**src/rtl/afifo_rd_unpack.sv**
```systemverilog
// Read-domain drain for the dual-clock FIFO: pops show-ahead DW-bit words and
// emits each one as DW/OW consecutive OW-bit beats on a valid/ready stream.
module afifo_rd_unpack #(
  parameter int DW        = 128,
  parameter int OW        = 32,
  parameter int LSB_FIRST = 1
) (
  input  logic          rclk,
  input  logic          rreset,
  input  logic          rempty,
  input  logic [DW-1:0] q,
  output logic          re,
  output logic          m_valid,
  input  logic          m_ready,
  output logic [OW-1:0] m_data,
  output logic          m_last,
  output logic [31:0]   word_cnt
);

  localparam int R    = DW / OW;
  localparam int IW   = (R > 1) ? $clog2(R) : 1;
  localparam int OFFW = (DW > 1) ? $clog2(DW) : 1;
  localparam logic [IW-1:0] LAST_IDX = IW'(R - 1);

  typedef enum logic {
    ST_IDLE   = 1'b0,
    ST_STREAM = 1'b1
  } state_t;

  state_t          r_state;
  state_t          w_state_nxt;
  logic [DW-1:0]   r_hold;
  logic [IW-1:0]   r_idx;
  logic [31:0]     r_word_cnt;
  logic            w_hold_v;
  logic            w_acc;
  logic            w_done;
  logic            w_load;
  logic [OFFW-1:0] w_off;

  assign w_hold_v = (r_state == ST_STREAM);
  assign w_acc    = w_hold_v & m_ready;
  assign w_done   = w_acc & (r_idx == LAST_IDX);
  // Reload coincides with the final-beat accept, so words stream without a bubble.
  assign w_load   = ~rempty & (~w_hold_v | w_done);

  assign re       = w_load & ~rreset;
  assign m_valid  = w_hold_v;
  assign m_last   = w_hold_v & (r_idx == LAST_IDX);
  assign word_cnt = r_word_cnt;

  // Next-state: enter STREAM on a load, fall back to IDLE when a word finishes with nothing to reload.
  always_comb begin
    w_state_nxt = r_state;
    case (r_state)
      ST_IDLE: begin
        if (w_load) begin
          w_state_nxt = ST_STREAM;
        end else begin
          w_state_nxt = ST_IDLE;
        end
      end
      ST_STREAM: begin
        if (w_done & ~w_load) begin
          w_state_nxt = ST_IDLE;
        end else begin
          w_state_nxt = ST_STREAM;
        end
      end
      default: w_state_nxt = ST_IDLE;
    endcase
  end

  // Beat selection: slice r_idx of the holding register in the configured order.
  always_comb begin
    w_off = '0;
    if (LSB_FIRST != 0) begin
      w_off = OFFW'(int'(r_idx) * OW);
    end else begin
      w_off = OFFW'(DW - (int'(r_idx) + 1) * OW);
    end
    m_data = r_hold[w_off +: OW];
  end

  // State, holding register, slice index and word counter.
  always_ff @(posedge rclk or posedge rreset) begin
    if (rreset) begin
      r_state    <= ST_IDLE;
      r_hold     <= '0;
      r_idx      <= '0;
      r_word_cnt <= 32'd0;
    end else begin
      r_state <= w_state_nxt;
      if (w_load) begin
        r_hold <= q;
        r_idx  <= '0;
      end else if (w_acc & ~w_done) begin
        r_idx <= r_idx + IW'(1);
      end else if (w_done) begin
        r_idx <= '0;
      end
      if (w_done) begin
        r_word_cnt <= r_word_cnt + 32'd1;
      end
    end
  end

endmodule

```
**config.mk**
```make
export PLATFORM = ihp-sg13g2
export DESIGN_NAME = afifo_rd_unpack
export DESIGN_NICKNAME = d
export VERILOG_FILES = /design/src/rtl/afifo_rd_unpack.sv
export SDC_FILE = /design/constraint.sdc
export NUM_CORES = 1
export LEC_CHECK = 0
export BUFFER_PORTS_ARGS = -buffer_cell sg13g2_buf_2
export CORE_MARGIN = 20
export CORE_UTILIZATION = 48
export DETAILED_ROUTE_END_ITERATION = 6
export PLACE_DENSITY = 0.78
export SLEW_MARGIN = 20
export SYNTH_ARGS = -nofsm -noshare
export SYNTH_HDL_FRONTEND = slang
export SYNTH_SLANG_ARGS = --single-unit
```
**constraint.sdc**
```tcl
create_clock -name rclk -period 4.6 [get_ports rclk]
set_input_delay 0.92 -clock rclk [delete_from_list [all_inputs] [get_ports rclk]]
set_output_delay 0.92 -clock rclk [all_outputs]
set_load 0.05 [all_outputs]
```
==> results of run 1 <==
## state kept, by name (all words and copies together), names as in the netlist
name	count
r_hold	128
word_cnt	32
r_idx	2
m_valid	1
## metal layers
metal	up-vias	global-route usage, %
Metal5	-	0
Metal4	0	0
Metal3	28	14.05
Metal2	2101	19.10
Metal1	2360	-
## cell usage in the layout, fill, tap and decap left out, types with 6 or more instances in the layout
| master | instances |
|---|---|
| buf_8 | 33 |
| and3_1 | 6 |
| buf_2 | 198 |
| xor2_1 | 7 |
| xnor2_1 | 25 |
| buf_16 | 16 |
| nand2_1 | 15 |
| dfrbpq_1 | 163 |
| mux2_1 | 128 |
| buf_1 | 58 |
| nand4_1 | 8 |
| mux4_1 | 32 |
| nand3_1 | 10 |
## final cells by class
| cell class | instances | area [um2] |
|---|---|---|
| sequential | 163 | 7985 |
| fill | 1159 | 9576 |
| clock buffer | 49 | 1504 |
| timing repair buffer | 256 | 2217 |
| inverter | 3 | 18.14 |
| clock inverter | 3 | 16.33 |
| multi-input combinational | 251 | 4592 |
## worst paths after layout
kind / from / slack [ns] / to
worst min-delay path: word_cnt[31] / 0.28 / word_cnt[31]
max in group asynchronous: rreset / 2.40 / r_hold[60]
worst min register to register: word_cnt[31] / 0.28 / word_cnt[31]
worst max-delay path: r_idx[0] / 1.72 / m_data[1]
min in group asynchronous: rreset / 0.83 / r_hold[100]
worst max register to register: r_idx[0] / 2.40 / word_cnt[29]
## power groups by stage
stage	clock network (W)	logic, W	registers, W
4_1_cts	0.00151	0.00182	0.00294
3_5_place_dp	0	0.00181	0.00295
2_1_floorplan	0	0.00138	0.00290
6_report	0.00150	0.00181	0.00293
5_1_grt	0.00158	0.00190	0.00298
3_3_place_gp	0	0.00179	0.00293
## logic make-up after synthesis
family | synth area share, %
xor gates and xnor gates | 3.606
muxes | 27.49
AOI/OAI and AO/OA | 0.4930
and+or+nand+nor | 4.056
DFF | 61.99
buffers and inverters | 2.366
## per-stage QoR
step,power [W],instances
3_3_place_gp,0.004721,673
3_5_place_dp,0.004758,673
6_report,0.006234,725
2_1_floorplan,0.004287,444
5_1_grt,0.006455,725
4_1_cts,0.006271,725
==> results.json, run 1 <==
{
  "ioPinCount": 199,
  "cts_buffer_depth": 3,
  "grt_usage_pct": 8.157,
  "tightest_slew_ns": 0.4201,
  "switchingPower_w": 0.001602,
  "rows": 42,
  "drive_gt1_share_pct": 34.48,
  "drt_pass1_iterations": 4,
  "cp.depth": 5,
  "area_growth_pct": 26.79,
  "synth_area_um2": 12880,
  "ys_seq_elements": 163,
  "post-cts-setup-buffers": 0,
  "crit_path_max_incr_delay_ns": 0.34,
  "drc": 0,
  "synth_most_common_cell": "dfrbpq_1",
  "clkSinkCount": 163,
  "crit_fanout": 8,
  "clk_pin_slew_ns": 0.03,
  "grt_max_degree": 17,
  "relSlewSlack_pct": 83.25,
  "fin_skew_ns": 0.004437,
  "final_max_slew_viol_count": 0,
  "place_congestion": 0.5876,
  "crit_arrival_ns": 1.96,
  "crit_path_end_kind": "output port",
  "slowest_stage": "buf_1",
  "root_buffer": "buf_8",
  "final_area_um2": 16330,
  "fp.coreArea_um2": 25910,
  "drv_fanout": 1,
  "clkPwrFrac_pct": 24.0,
  "violations": "fanout limit",
  "maxCapViolCount": 0,
  "fin_crit_sh_pct": 62.59,
  "p_sw_share_pct": 25.69,
  "wl_metal2_um": 13240,
  "critPathTopFamily": "buffers and inverters",
  "seq_power_share_pct": 47.0,
  "finalSetupViolCount": 0,
  "synth_warnings": 1,
  "grt_first_pass_wirelength_um": 38330,
  "grt_antenna_before_repair": 0,
  "path_class": "flop to output port",
  "metal3_length_um": 12310,
  "fin_setup_tns_ns": 0,
  "vdd_drop_max_uv": 3926,
  "rsz0062_at_grt": "no",
  "final_util_pct": 63.04,
  "synth_top_area_share_pct": 61.99,
  "min_period_ns": 2.879,
  "yosysUniqueCellTypes": 20,
  "die_x_um": 203.8,
  "antenna_left": 0,
  "initial_utilization_pct": 49.72,
  "crit_buf_inv": 4,
  "die_area_um2": 41540,
  "hold_violations": 0,
  "overflow": 0,
  "post-place-ws_ns": 1.784,
  "dieHeight_um": 203.8,
  "hold_depth": 1,
  "cp_data_required_time_ns": 3.68,
  "power.density_nw_per_um2": 381.7,
  "clock_latency_ns": 0.37,
  "ys_seq_area_share_pct": 61.99,
  "wire_per_inst_um": 35.38,
  "post_cts_resized": 0,
  "p_int_w": 0.004632,
  "grt_pass1_vias": 5065,
  "synth_area_leaders": "dfrbpq_1, mux2_1, mux4_1",
  "critPathLaunchType": "flop",
  "vias_per_cell": 6.192,
  "cp_common_cell": "buf_1",
  "wl_metal4_um": 109,
  "p_leak_nw": 742.8,
  "htree_levels": 5,
  "antenna_cells": 0,
  "status": "finished with violations",
  "io_buffers": 198,
  "synth_top_cells_by_count": "dfrbpq_1, mux2_1, mux4_1",
  "combPwrFrac_pct": 29.0,
  "holdCritPathClass": "flop to flop",
  "wirelength_um": 25650,
  "drtIter0Drc": 150,
  "timing.fmax_mhz": 347.3,
  "highest_layer": "Metal4",
  "cts_buffers": 49,
  "syn_area_per_cell_um2": 29.01,
  "setup_ws_ns": 1.721,
  "cts_tree": "done",
  "worst_hold_slack_ns": 0.2845,
  "reg2reg_depth": 7,
  "synthFlopType": "dfrbpq_1",
  "placed_area_um2": 14810,
  "n_tap_cell": 0,
  "nets": 856,
  "dp_hpwl_um": 19900,
  "hold_buffers": 0,
  "vias": 4489,
  "worstPathCellList": "buf_1, buf_1, buf_1, mux4_1, buf_2",
  "netlist_instances": 444,
  "syn-num-nets": 576,
  "synth_largest_area_cell": "dfrbpq_1"
}
Note: power is estimated with default switching activity, not from simulation.
==> inputs of run 2 (changes only) <==
Settings changed: CORE_UTILIZATION 48 to 50.
Clock period 4.6 ns to 2.8 ns, I/O delays scaled along.
==> run 2 against run 1 <==
First-iteration DRC count rose by 13%. Count of clock-buffer cells in the layout did not move. Worst setup slack got worse by 1.1 ns. Via count rose by 0.49%. Routed wire length rose by 2.0%. The flow still finishes with violations (fanout limit). Highest routed layer unchanged. Largest cell class unchanged. Combinational power rose by 65%.
==> results.json, run 2 (synthesized netlist as in run 1, its figures left out) <==
{
  "hold_buffers": 0,
  "final_cell_mix": "buf_2, dfrbpq_1, mux2_1, buf_1, buf_8",
  "worstPathCellList": "buf_1, buf_1, buf_1, mux4_1, buf_2",
  "p_leak_nw": 664.2,
  "drive_gt1_share_pct": 34.80,
  "dp_hpwl_um": 20230,
  "min_period_ns": 2.146,
  "place_congestion": 0.6047,
  "fin_crit_sh_pct": 76.66,
  "crit_fanout": 6,
  "vias_per_cell": 6.205,
  "final_max_slew_viol_count": 0,
  "finalSetupViolCount": 0,
  "clock_latency_ns": 0.37,
  "root_buffer": "buf_8",
  "overflow": 0,
  "crit_arrival_ns": 1.59,
  "cp_data_required_time_ns": 2.24,
  "area_growth_pct": 26.94,
  "relSlewSlack_pct": 82.49,
  "tightest_slew_ns": 0.4390,
  "wirelength_um": 26180,
  "rsz0062_at_grt": "no",
  "cp_common_cell": "buf_1",
  "crit_path_end_kind": "output port",
  "die_area_um2": 40210,
  "top_register": "r_hold",
  "cts_buffers": 49,
  "clkSinkCount": 163,
  "status": "finished with violations",
  "fin_setup_tns_ns": 0,
  "maxCapViolCount": 0,
  "power.density_nw_per_um2": 627.6,
  "seq_area_um2": 7985,
  "post-cts-setup-buffers": 0,
  "drv_fanout": 1,
  "largest_reg_flops": 128,
  "n_tap_cell": 0,
  "die_x_um": 200.5,
  "hold_violations": 0,
  "grt_pass1_vias": 5265,
  "grt_first_pass_wirelength_um": 38980,
  "grt_usage_pct": 8.746,
  "hold_depth": 1,
  "drtIter0Drc": 169,
  "final_util_pct": 65.82,
  "timing.fmax_mhz": 465.9,
  "dieHeight_um": 200.5,
  "fp.coreArea_um2": 24850,
  "holdCritPathClass": "flop to flop",
  "ioPinCount": 199,
  "violations": "fanout limit",
  "path_class": "flop to output port",
  "antenna_left": 0,
  "vdd_drop_max_uv": 4401,
  "nFillCells": 1116,
  "grt_antenna_before_repair": 0,
  "crit_path_max_incr_delay_ns": 0.23,
  "worst_hold_startpoint": "word_cnt[31]",
  "r2r_start": "r_idx[0]",
  "clk_pin_slew_ns": 0.03,
  "drt_pass1_iterations": 4,
  "slowest_stage": "dfrbpq_1",
  "holdPathEnd": "word_cnt[31]",
  "initial_utilization_pct": 51.85,
  "regToRegSetupSlack_ns": 1.07,
  "post_cts_resized": 0,
  "critPathLaunchType": "flop",
  "nets": 858,
  "grt_max_degree": 17,
  "reg2reg_depth": 6,
  "rows": 41,
  "htree_levels": 5,
  "finalPower_w": 0.01026,
  "wire_per_inst_um": 36.00,
  "cts_tree": "done",
  "vias": 4511,
  "drc": 0,
  "cts_buffer_depth": 3,
  "io_buffers": 198,
  "final_common_cell": "buf_2",
  "multi_input_area_um2": 4592,
  "r2r_end": "r_hold[54]",
  "antenna_cells": 0,
  "worst_hold_slack_ns": 0.2821,
  "fin_skew_ns": 0.005697
}
-- run 2: changes by cell type in the layout (fill, tap and decap cells not counted), sizes merged --
cell,change
buf,+2
-- run 2: layer usage --
metal	vias to the layer above	GRT usage [%]	share of wire, %	wire, um
Metal1	2358	-	-	-
Metal2	2116	21.17	53	13750
Metal3	37	14.51	47	12180
Metal4	0	0	0.93	243
Metal5	-	0	0	0
-- run 2: final cells by class --
class,count,area share [%]
sequential,163,48.83
multi-input combinational,251,28.08
timing repair buffer,258,13.68
clock buffer,49,9.198
inverter,3,0.1110
clock inverter,3,0.09986
-- run 2: how the worst max path moves through the flow --
stage | depth (start not counted) | end | from
after floorplan | 2 | re | rreset
after global placement | 7 | r_hold[119] | m_ready
after detailed placement | 7 | r_hold[103] | m_ready
after CTS | 5 | m_data[16] | r_idx[1]
after global routing | 5 | m_data[16] | r_idx[1]
final | 5 | m_data[16] | r_idx[1]
-- run 2: metrics by stage --
step	setup slack, ns	area, um2	std cells
global route	0.5178	16350	727
CTS	0.6092	16350	727
detailed placement	0.7171	14830	675
floorplan	0.07514	12880	444
finish	0.6536	16350	727
global placement	0.7611	14830	675
-- run 2: power by group --
part	internal, W	switching, W
clock	0.00170	0.000765
combinational	0.00144	0.00153
sequential	0.00447	0.000352
-- run 2: worst max-delay path, delay by kind of cell (launching register included) --
family	cells	cell delay (ns)
flip-flops	1	0.23
buffers and inverters	4	0.80
multiplexers	1	0.18
==> inputs of run 3 (changes only) <==
Clock period 2.8 ns to 2.1 ns, I/O delays scaled along.
==> run 3 against run 2 <==
Total power is 33% higher. Sequential power is 34% higher. The run still ends with fanout limit unresolved. Worst hold slack got worse by 0.082 ns. Clock power is 32% higher. Worst setup slack got worse by 0.54 ns. Critical endpoint is now m_data[0].
==> results.json, run 3 (synthesized netlist as in run 1, its figures left out) <==
{
  "wirelength_um": 25670,
  "antenna_left": 0,
  "io_buffers": 198,
  "final_max_slew_viol_count": 0,
  "r2r_start": "r_idx[1]",
  "ioPinCount": 199,
  "timing.fmax_mhz": 504.4,
  "r2r_end": "word_cnt[31]",
  "holdPathEnd": "m_valid",
  "regToRegSetupSlack_ns": 0.46,
  "fin_crit_sh_pct": 94.40,
  "drc": 0,
  "maxCapViolCount": 0,
  "path_class": "flop to output port",
  "die_area_um2": 40210,
  "drv_fanout": 1,
  "setup_ws_ns": 0.1175,
  "final_common_cell": "buf_2",
  "grt_first_pass_wirelength_um": 38380,
  "place_congestion": 0.5871,
  "final_cell_mix": "buf_2, dfrbpq_1, mux2_1, buf_1, buf_8",
  "reg2reg_depth": 5,
  "cts_tree": "done",
  "drtIter0Drc": 129,
  "worst_hold_startpoint": "rempty",
  "power.density_nw_per_um2": 830.6,
  "die_x_um": 200.5,
  "area_growth_pct": 27.76,
  "tightest_slew_ns": 0.4422,
  "vias": 4455,
  "violations": "fanout limit",
  "dieHeight_um": 200.5,
  "crit_fanout": 8,
  "critPathLaunchType": "flop",
  "htree_levels": 5,
  "clk_pin_slew_ns": 0.02,
  "finalSetupViolCount": 0,
  "largest_reg_flops": 128,
  "drt_pass1_iterations": 4,
  "clkSinkCount": 163,
  "post-place-ws_ns": 0.3189,
  "top_register": "r_hold",
  "nets": 866,
  "vias_per_cell": 6.061,
  "clock_latency_ns": 0.37,
  "cts_buffers": 49,
  "rsz0062_at_grt": "no",
  "cp_data_required_time_ns": 1.68,
  "placed_area_um2": 14930,
  "root_buffer": "buf_8",
  "relSlewSlack_pct": 82.36,
  "hold_depth": 2,
  "wire_per_inst_um": 34.92,
  "antenna_cells": 0,
  "fin_setup_tns_ns": 0,
  "final_util_pct": 66.24,
  "min_period_ns": 1.982,
  "cts_buffer_depth": 3,
  "grt_antenna_before_repair": 0,
  "drive_gt1_share_pct": 35.51,
  "grt_pass1_vias": 5167,
  "rows": 41,
  "nFillCells": 1092,
  "final_area_um2": 16460,
  "crit_path_end_kind": "output port",
  "holdCritPathClass": "input port to flop",
  "vdd_drop_max_uv": 7700,
  "grt_usage_pct": 8.521,
  "status": "finished with violations",
  "grt_max_degree": 17,
  "crit_arrival_ns": 1.56,
  "hold_violations": 0,
  "fp.coreArea_um2": 24850,
  "dp_hpwl_um": 20250,
  "initial_utilization_pct": 51.85,
  "fin_skew_ns": 0.003848,
  "post-cts-setup-buffers": 0,
  "p_leak_nw": 667.7,
  "n_tap_cell": 0,
  "overflow": 0
}
==> run 3: timing repair <==
item,in CTS,in global routing
setup endpoints to repair,6,3
resized for setup,1,1
hold buffers,0,0
hold endpoints to repair,0,0
==> run 3: how the worst max path moves through the flow <==
stage	start	end	slack, ns	cells after the start
after global placement	m_ready	word_cnt[31]	0.34	6
after global routing	r_idx[0]	m_data[0]	0.04	3
final	r_idx[0]	m_data[0]	0.12	3
after CTS	r_idx[1]	m_data[0]	0.06	4
after floorplan	rreset	re	0.31	2
after detailed placement	m_ready	word_cnt[31]	0.32	6
==> run 3: worst max-delay path, cell delays in order (launching register included) <==
cell and delay (ns):
dfrbpq_1 0.28, buf_1 0.41, mux4_1 0.35, buf_2 0.15
==> run 3: metrics by stage <==
step	std cells	hold WS, ns	power [W]
2_1_floorplan	444	0.2986	0.009379
6_report	735	0.2006	0.01367
4_1_cts	735	0.1797	0.01378
3_5_place_dp	683	0.2845	0.01049
3_3_place_gp	683	0.2745	0.01036
5_1_grt	735	0.1859	0.01416
==> run 3: layout make-up <==
type	instances	area, um2	share of cell area, %
inverters	3	21.77	0.1323
multi-input cells	251	4592	27.90
clock buffers	49	1504	9.139
clock inverters	3	16.33	0.09922
repair buffers	266	2339	14.21
flip-flops and latches	163	7985	48.52
==> run 3: report_power, final <==
group	internal, W	switching [W]	total, W
Clock	0.00226	0.000987	0.00325
Combinational	0.00195	0.00203	0.00398
Sequential	0.00597	0.000481	0.00645
Total	0.0102	0.00350	0.0137
==> run 3: metal layers <==
| metal | vias to the layer above | share of wire, % | wire length [um] | GRT usage (%) |
|---|---|---|---|---|
| Metal5 | - | 0 | 0 | 0 |
| Metal4 | 0 | 0.22 | 56 | 0 |
| Metal2 | 2064 | 53 | 13680 | 20.46 |
| Metal3 | 9 | 46 | 11930 | 14.27 |
| Metal1 | 2382 | - | - | - |
